### src/rtl/ov7670_config_seq.sv
// rtl/ov7670_config_seq.sv - walks the OV7670 config ROM and issues SCCB register writes
module ov7670_config_seq #(
    parameter int DELAY_CYCLES = 250_000,
    parameter int ADDR_W       = 8
) (
    input  logic              clk,
    input  logic              rst_n,
    input  logic              start,
    output logic [ADDR_W-1:0] rom_addr,
    input  logic [15:0]       rom_dout,
    output logic              sccb_valid,
    input  logic              sccb_ready,
    output logic [7:0]        sccb_reg,
    output logic [7:0]        sccb_data,
    input  logic              sccb_done,
    output logic              busy,
    output logic              done
);

    localparam int                 CNT_W     = (DELAY_CYCLES > 1) ? $clog2(DELAY_CYCLES) : 1;
    localparam logic [CNT_W-1:0]   CNT_LAST  = CNT_W'(DELAY_CYCLES - 1);
    localparam logic [ADDR_W-1:0]  LAST_ADDR = '1;

    typedef enum logic [2:0] {
        IDLE, FETCH, DECODE, SEND, WAIT, DELAY, NEXT, DONE
    } state_t;

    state_t           state;
    logic [CNT_W-1:0] cnt;

    always_ff @(posedge clk) begin
        if (!rst_n) begin
            state      <= IDLE;
            rom_addr   <= '0;
            sccb_valid <= 1'b0;
            sccb_reg   <= '0;
            sccb_data  <= '0;
            busy       <= 1'b0;
            done       <= 1'b0;
            cnt        <= '0;
        end else begin
            case (state)
                IDLE: begin
                    if (start) begin
                        state    <= FETCH;
                        rom_addr <= '0;
                        busy     <= 1'b1;
                    end
                end
                FETCH: state <= DECODE;
                DECODE: begin
                    if (rom_dout == 16'hFFFF) begin
                        state <= DONE;
                        busy  <= 1'b0;
                        done  <= 1'b1;
                    end else if (rom_dout == 16'hFFF0) begin
                        state <= DELAY;
                        cnt   <= '0;
                    end else begin
                        state      <= SEND;
                        sccb_reg   <= rom_dout[15:8];
                        sccb_data  <= rom_dout[7:0];
                        sccb_valid <= 1'b1;
                    end
                end
                SEND: begin
                    // Request is held until the master takes it; no timeout by design.
                    if (sccb_ready) begin
                        sccb_valid <= 1'b0;
                        state      <= WAIT;
                    end
                end
                WAIT: begin
                    if (sccb_done) state <= NEXT;
                end
                DELAY: begin
                    if (cnt == CNT_LAST) state <= NEXT;
                    else                 cnt   <= cnt + 1'b1;
                end
                NEXT: begin
                    // A ROM without a terminator stops at the last address rather than wrapping.
                    if (rom_addr == LAST_ADDR) begin
                        state <= DONE;
                        busy  <= 1'b0;
                        done  <= 1'b1;
                    end else begin
                        rom_addr <= rom_addr + 1'b1;
                        state    <= FETCH;
                    end
                end
                DONE: begin
                    if (start) begin
                        state    <= FETCH;
                        rom_addr <= '0;
                        done     <= 1'b0;
                        busy     <= 1'b1;
                    end
                end
                default: state <= IDLE;
            endcase
        end
    end

endmodule

### config.mk
export PLATFORM = ihp-sg13g2
export DESIGN_NAME = ov7670_config_seq
export DESIGN_NICKNAME = d
export VERILOG_FILES = /design/src/rtl/ov7670_config_seq.sv
export SDC_FILE = /design/constraint.sdc
export NUM_CORES = 1
export LEC_CHECK = 0
export BUFFER_PORTS_ARGS = -buffer_cell sg13g2_buf_2
export CORE_MARGIN = 20
export CORE_UTILIZATION = 57
export DETAILED_ROUTE_END_ITERATION = 12
export GPL_TIMING_DRIVEN = 0
export PLACE_DENSITY_LB_ADDON = 0.2
export SYNTH_ARGS = -nofsm -noshare
export SYNTH_HDL_FRONTEND = slang
export SYNTH_SLANG_ARGS = --single-unit
### constraint.sdc
create_clock -name clk -period 1.6 [get_ports clk]
set_input_delay 0.08 -clock clk [delete_from_list [all_inputs] [get_ports clk]]
set_output_delay 0.08 -clock clk [all_outputs]
set_load 0.02 [all_outputs]
# Yosys cells after proc, flatten, opt, wreduce, memory -nomap -nowiden
# Cells that the tools add are included.
# word_totals
input_bits	21
wordCells	76
reg_bits	48
# op_classes
n_mux	27
bitwise_logic	2
n_reduce_logical	14
n_eq_ne	23
add_sub_neg	2
# ops
cell	n
two-way mux 18 bit	3
one-hot mux 18 bit (2 select lines)	1
== test 16 bit, second input constant	2
!= test 2 bit, second input constant	11
two-way mux 3 bit	7
one-hot mux 3 bit (7 select lines)	1
AND reduction 4 bit	5
adder 18 x 1 -> 18 bit, second input constant	1
== test 18 bit, second input constant	1
two-way mux 8 bit	2
one-hot mux 8 bit (2 select lines)	1
== test 3 bit, second input constant	4
two-way mux 1 bit	9
adder 8 x 1 -> 8 bit, second input constant	1
== test 8 bit, second input constant	1
== test 3 x 2 -> 1 bit, second input constant	2
one-hot mux 1 bit (3 select lines)	2
AND reduction 3 bit	2
nonzero test 2 bit	3
nonzero test 3 bit	2
== test 3 x 1 -> 1 bit, second input constant	1
zero test 3 bit	1
!= test 2 x 1 -> 1 bit, second input constant	1
inverter 1 bit	2
2 further kinds	2

# Depth between registers and ports, before layout
# Gate-level depths: netlist (run 1).
# logic_depth
ltp_word	4
ltp_mapped	7
ltp_nobuf	5

# Worst setup path after synthesis (run 1)
# No wires, ideal clock.
# synth_timing
kind	reg2reg
startpoint	register cnt[1]
endpoint	register cnt[17]
path_stages_with_launch	6
t_arrival_ns	1.020
setup_ns	0.122
path_slack_ns	0.458
synth_period_minus_slack_ns	1.142
cell_sequence	dfrbpq_1 > nand4_1 > nor4_2 > nand2_2 > nor3_2 > mux2_1
# synth_via
elab_chain_len	3
word_cells_on_any_way	6
classes_between	add/sub (1); eq/ne (2); mux (2); reduce/logical (1)
# synth_rtl
element	line_no	text
start: declaration	29	logic [CNT_W-1:0] cnt;
start signal: assignment	78	else cnt <= cnt + 1'b1;
adder 18 x 1 -> 18 bit or == test 18 bit (tied branches)	78, 77	
two-way mux 18 bit or != test 2 bit (tied branches)	n/a	
one-hot mux 18 bit (2 select lines) or AND reduction 4 bit (tied branches)	n/a	
# Several ways; a longest one is shown, not always the timed one. The select of a mux whose other input is x is not followed.
# A chain may end at the register's enable or synchronous reset.

# Worst setup path in the final report (run 1)
# layout_timing
startpoint	register state[0]
endpoint	register cnt[3]
# layout_via
elab_chain_len	3
word_cells_on_any_way	8
classes_between	eq/ne (5); mux (1); reduce/logical (2)
# layout_rtl
element	line_no	text
start: declaration	28	state_t state;
start signal: assignment	33	state <= IDLE;
start signal: assignment	45	state <= FETCH;
start signal: assignment	50	FETCH: state <= DECODE;
== test 3 bit or == test 3 x 2 -> 1 bit (tied branches)	42	case (state)
!= test 2 bit (no source line) or nonzero test 2 bit (tied branches)	n/a	
AND reduction 4 bit (no source line)	n/a	
# Several ways; a longest one is shown, not always the timed one.

==> impl_metrics.json, run 1 <==
{
  "status": "completed",
  "syn_to_final_growth_pct": 20.21,
  "drcViolationCount": 0,
  "io_buffers": 46,
  "postCtsSetupRepairBufs": 0,
  "firstDrtPassIters": 4,
  "setup_viol": 0,
  "largest_register_ffs": 18,
  "cpPeakStageDelay_ns": 0.19,
  "hold-path-endpoint": "sccb_reg[2]",
  "grt_util_all_layers_pct": 7.232,
  "worst_pin_slew_ns": 0.3727,
  "ir_drop_mv": 7.101,
  "synth_area_um2": 4848,
  "vias": 2456,
  "cap_violations": 0,
  "whs_path_depth": 3,
  "dp_hpwl_um": 7290,
  "nFillCells": 399,
  "htreeDepth": 3,
  "path_max_fanout": 8,
  "crit_path_top_delay_cell": "dfrbpq_1",
  "crit_path_frequent_cell": "buf_1",
  "rsz0062_at_grt": "no",
  "cp-start-kind": "register",
  "core-area_um2": 7971,
  "yosysTopAreaCell": "dfrbpq_1",
  "p_sw_uw": 427.4,
  "viasPerCell": 5.820,
  "hold_start": "rom_dout[10]",
  "drv_fanout": 0,
  "numCtsBuffers": 9,
  "crit_chain": "buf_4 -> buf_1 -> nor2_2 -> and2_1 -> a21o_1 -> buf_8 -> buf_1 -> nor2_1 -> mux2_1",
  "finalClockSkew_ns": 0.006456,
  "p_sw_share_pct": 17.57,
  "cpLargestDelayFamily": "buffers and inverters",
  "max_freq_mhz": 707.8,
  "syn_avg_cell_area_um2": 15.74,
  "cts_tree": "built",
  "grt_max_degree": 9,
  "hold_buffers": 0,
  "drtAntennaViolNets": 0,
  "cts.reportedPaths.clkPinSlew_ns": 0.05,
  "regMostFlops": "cnt",
  "r2r_end": "cnt[3]",
  "dieArea_um2": 17480,
  "hp-class": "in -> reg",
  "synthTopCellsByArea": "dfrbpq_1 (49%), a21oi_1 (6.0%), o21ai_1 (4.9%), nand2_1 (3.9%), nand2b_1 (3.7%)",
  "diodes": 0,
  "ys_seq_area_share_pct": 48.50,
  "cp-end-kind": "register",
  "postLayoutCellArea_um2": 5828,
  "rows": 23,
  "gp_congestion": 0.5433,
  "p_int_mw": 2.006,
  "ioPinCount": 48,
  "post-route-period-util_pct": 88.30,
  "crit_cells": 9,
  "path_buf_inv": 4,
  "pwr-share-seq_pct": 70.0,
  "multi_input_area_um2": 2306,
  "syn_inst": 308,
  "rr_worst_depth": 9,
  "power_density_nw_per_um2": 417.5,
  "die_y_um": 132.2,
  "fin_nets": 445,
  "setup_tns_ns": 0,
  "antenna_found_initial": 0,
  "drive_gt1_share_pct": 16.35,
  "p_clk_share_pct": 18.6,
  "cts_root_buf": "buf_4",
  "post_dp_cell_area_um2": 5694,
  "timing.rr.start": "state[0]",
  "overflow": 0,
  "max-slew-margin-rel_pct": 85.14,
  "yosysWarnings": 1,
  "cts.sinks": 48,
  "crit_type": "reg -> reg",
  "drt-total-wl_um": 9008,
  "synth_top_cell_area_share_pct": 48.50,
  "hold_violations": 0,
  "start_util_pct": 60.82,
  "ys_ff_latch": 48,
  "r2r_setup_slack_ns": 0.19,
  "grt_pass1_wl_um": 14390,
  "worstSkewPairLatency_ns": 0.23,
  "required_ns": 1.71,
  "tap_cells": 0,
  "combinationalPowerShare_pct": 11.5,
  "clock_tree.buffer_depth": 2,
  "drt_iter0_markers": 159,
  "power.static_leakage_nw": 153.6,
  "drv_slew": 0,
  "wl_per_cell_um": 21.35,
  "grt_pass1_vias": 2448,
  "finish.utilization_pct": 73.12,
  "die_x_um": 132.2,
  "cp.arrival_ns": 1.53,
  "regArea_um2": 2351,
  "synth_cell_type_count": 34,
  "final.min_clock_period_ns": 1.413
}
[worst max path at each step]
stage                  start     endpoint  slack (ns)
global placement      cnt[1]      cnt[17]        0.32
CTS                 state[0]       cnt[3]        0.14
detailed placement  state[0]       cnt[3]        0.14
global route        state[1]  sccb_reg[5]        0.05
finish              state[0]       cnt[3]        0.19
floorplan             cnt[1]      cnt[17]        0.46
[worst register-to-register path, stage by stage, from the launching register on]
cell      delay [ns]
dfrbpq_1        0.19
buf_4           0.08
buf_1           0.14
nor2_2          0.12
and2_1          0.14
a21o_1          0.18
buf_8           0.10
buf_1           0.16
nor2_1          0.07
mux2_1          0.11
[cell usage after synthesis]
| library cell | count |
|---|---|
| or3_1 | 9 |
| or4_1 | 3 |
| and3_1 | 1 |
| and2_1 | 10 |
| nor3_1 | 6 |
| nand3_1 | 19 |
| dfrbpq_1 | 48 |
| and4_1 | 3 |
| nor3_2 | 2 |
| nor4_2 | 2 |
| nor2_1 | 21 |
| or2_1 | 1 |
| mux2_1 | 4 |
| a21oi_1 | 32 |
| nand2b_1 | 20 |
| buf_8 | 1 |
| inv_1 | 13 |
| buf_2 | 3 |
| a22oi_1 | 5 |
| a21o_1 | 3 |
| nand2_1 | 26 |
| xor2_1 | 1 |
| a221oi_1 | 1 |
| nor4_1 | 5 |
| buf_4 | 1 |
| nor2b_1 | 8 |
| nand2_2 | 1 |
| xnor2_1 | 4 |
| nand4_1 | 14 |
| a21oi_2 | 3 |
| o21ai_1 | 26 |
| tiehi | 1 |
| buf_1 | 7 |
| nand3b_1 | 4 |
[stage by stage]
| stage | hold WS [ns] | std cells | total power [mW] | worst slack, ns |
|---|---|---|---|---|
| floorplan | 0.1858 | 355 | 1.896 | 0.4579 |
| global placement | 0.2636 | 401 | 1.981 | 0.3221 |
| detailed placement | 0.2708 | 413 | 2.000 | 0.1445 |
| CTS | 0.02370 | 422 | 2.451 | 0.1356 |
| global route | 0.01822 | 422 | 2.522 | 0.05036 |
| finish | 0.03634 | 422 | 2.433 | 0.1871 |
[power groups by stage]
stage               logic (mW)  registers [mW]  clock network [mW]
CTS                      0.278            1.70               0.472
finish                   0.279            1.70               0.452
global route             0.308            1.70               0.511
global placement         0.260            1.72                   0
floorplan                0.155            1.74                   0
detailed placement       0.277            1.72                   0
[area by class of cell]
type,count,area share (%)
tie,48,5.978
sequential,48,40.35
inverter,13,1.214
buffer,12,1.993
timing repair buffer,58,8.655
clock buffer,9,2.242
multi-input combinational,234,39.57
[logic make-up after synthesis]
family,share of synthesized area [%]
and+or+nand+nor,30.54
other,0.1497
buffers and inverters,3.855
AOI/OAI and AO/OA,13.96
xor gates and xnor gates,1.497
muxes,1.497
DFF,48.50
[repair_timing]
item	CTS	global route
setup endpoints to repair	0	1
hold endpoints to repair	0	0
resized for setup	0	1
[cell usage in the layout, fill, tap and decap left out, drive strengths merged, types with 3 or more instances in the layout]
cell / Yosys / final
buf: 12 / 79
dfrbpq: 48 / 48
tiehi: 1 / 48
nand4: 14 / 14
nor2b: 8 / 8
nand3: 19 / 19
a21o: 3 / 3
a22oi: 5 / 5
nand2b: 20 / 20
or3: 9 / 9
mux2: 4 / 4
xnor2: 4 / 4
nand3b: 4 / 4
or4: 3 / 3
and4: 3 / 3
nor4: 7 / 7
a21oi: 35 / 35
and2: 10 / 10
nor2: 21 / 21
inv: 13 / 13
o21ai: 26 / 26
nand2: 27 / 27
nor3: 8 / 8
[metal layers]
layer / track usage (%) / wire, µm
Metal3: 11.15 / 4029
Metal2: 18.73 / 4573
Metal5: 0 / 0
Metal4: 0 / 405
(Power assumes the default switching activity.)
==> inputs of run 2 (changes only) <==
--- a/config.mk
+++ b/config.mk
@@ -5,10 +5,10 @@
 export SDC_FILE = /design/constraint.sdc
 export NUM_CORES = 1
 export LEC_CHECK = 0
-export BUFFER_PORTS_ARGS = -buffer_cell sg13g2_buf_2
 export CORE_MARGIN = 20
-export CORE_UTILIZATION = 57
+export CORE_UTILIZATION = 58
 export DETAILED_ROUTE_END_ITERATION = 12
+export DONT_BUFFER_PORTS = 1
 export GPL_TIMING_DRIVEN = 0
 export PLACE_DENSITY_LB_ADDON = 0.2
 export SYNTH_ARGS = -nofsm -noshare
==> run 2 against run 1 <==
Hold slack better by 0.014 ns. Design area down 3.0%. Global-route usage up 0.16 points. Via count down 4.2%. Clock-buffer cell count unchanged. Final cell count down 7.3%. Flip-flop and latch count unchanged. Non-clock buffer count down 31. Register-to-register slack worse by 0.11 ns. Core utilization down 1.8 points. Critical endpoint unchanged.
==> impl_metrics.json, run 2 (synthesized netlist as in run 1, its figures left out) <==
{
  "regMostFlops": "cnt",
  "preCtsSetupSlack_ns": 0.09682,
  "hold_slack_ns": 0.04993,
  "cts.reportedPaths.clkPinSlew_ns": 0.05,
  "numCtsBuffers": 9,
  "grt_util_all_layers_pct": 7.396,
  "max-slew-margin-rel_pct": 85.65,
  "crit_chain": "buf_4 -> buf_1 -> nor2_1 -> and2_1 -> a21o_1 -> buf_8 -> buf_1 -> nor2_1 -> mux2_1",
  "largest_register_ffs": 18,
  "required_ns": 1.72,
  "nFillCells": 377,
  "cp-start-kind": "register",
  "post-route-period-util_pct": 95.12,
  "setup_tns_ns": 0,
  "gp_congestion": 0.5344,
  "cts_tree": "built",
  "post_dp_cell_area_um2": 5276,
  "firstDrtPassIters": 4,
  "worst_slack_ns": 0.07812,
  "rows": 23,
  "antenna_found_initial": 0,
  "htreeDepth": 3,
  "drt-total-wl_um": 8991,
  "placed_cells": 367,
  "max_freq_mhz": 657.1,
  "cpLargestDelayFamily": "buffers and inverters",
  "drv_fanout": 0,
  "worstSkewPairLatency_ns": 0.23,
  "postLayoutCellArea_um2": 5652,
  "timing.rr.start": "state[0]",
  "path_max_fanout": 8,
  "cp.arrival_ns": 1.64,
  "power.static_leakage_nw": 166.5,
  "layout_common_cells": "dfrbpq_1 (48), tiehi (48), a21oi_1 (32)",
  "status": "completed",
  "io_buffers": 0,
  "core-area_um2": 7929,
  "tap_cells": 0,
  "grt_pass1_vias": 2351,
  "hold_violations": 0,
  "cts_root_buf": "buf_4",
  "worst_pin_slew_ns": 0.3599,
  "clock_tree.buffer_depth": 2,
  "ir_drop_mv": 4.830,
  "crit_path_start": "state[0]",
  "path_buf_inv": 4,
  "start_util_pct": 61.14,
  "diodes": 0,
  "die_y_um": 131.4,
  "die_x_um": 131.4,
  "cpPeakStageDelay_ns": 0.19,
  "viasPerCell": 6.018,
  "final.min_clock_period_ns": 1.522,
  "overflow": 0,
  "power_density_nw_per_um2": 427.7,
  "drive_gt1_share_pct": 5.627,
  "layout.cells.non_filler": 391,
  "crit_type": "reg -> reg",
  "finalClockSkew_ns": 0.005375,
  "rsz0062_at_grt": "no",
  "syn_to_final_growth_pct": 16.58,
  "cp-end-kind": "register",
  "drtAntennaViolNets": 0,
  "grt_pass1_wl_um": 14520,
  "dieArea_um2": 17270,
  "grt_max_degree": 9,
  "postCtsSetupRepairBufs": 0,
  "fin_nets": 414,
  "setup_viol": 0,
  "drv_slew": 0,
  "vias": 2353,
  "ioPinCount": 48,
  "cap_violations": 0,
  "cts.sinks": 48,
  "hp-class": "in -> reg",
  "drt_iter0_markers": 190,
  "crit_path_top_delay_cell": "dfrbpq_1",
  "wl_per_cell_um": 22.99,
  "dp_hpwl_um": 6738,
  "drcViolationCount": 0,
  "hold_start": "rst_n"
}
## run 2: changes by cell type in the layout (fill, tap and decap cells not counted)
cell | previous run | this run
buf_2 | 49 | 3
nor2_2 | 1 | 0
dlygate4sd3_1 | 0 | 15
nor2_1 | 20 | 21
## run 2: timing repair
item	CTS	global route
endpoints found under the hold margin	15	0
endpoints found under the setup margin	0	0
gates resized for setup	0	0
hold buffers	15	0
## run 2: area by class of cell
type	instances	area, µm²	share of cell area, %
sequential	48	2351	41.61
multi-input combinational	234	2302	40.74
tie	48	348.4	6.164
timing repair buffer	27	332.0	5.875
clock buffer	9	130.6	2.311
buffer	12	116.1	2.055
inverter	13	70.76	1.252
## run 2: power breakdown
group          internal (mW)  switching (mW)
Combinational          0.104           0.126
Sequential              1.68          0.0462
Clock                  0.207           0.251
Total                   1.99           0.423
## run 2: final timing paths
check,cells past startpoint,slack (ns),endpoint
worst min-delay path,2,0.05,state[0]
worst min register to register,2,0.33,cnt[2]
worst max-delay path,9,0.08,cnt[3]
worst max register to register,9,0.08,cnt[3]
## run 2: metal layers
layer / global-route usage [%] / share of wire [%] / routed length [µm] / vias to the layer above
Metal1: - / - / - / 1250
Metal3: 11.82 / 46 / 4133 / 48
Metal4: 0 / 1.8 / 160 / 0
Metal5: 0 / 0 / 0 / -
Metal2: 18.61 / 52 / 4697 / 1055
## run 2: per-stage QoR
step	util (%)	power (mW)
6_report	71.28	2.418
5_1_grt	71.28	2.502
4_1_cts	71.28	2.431
3_5_place_dp	66.54	1.953
3_3_place_gp	65.45	1.935
2_1_floorplan	-	1.896
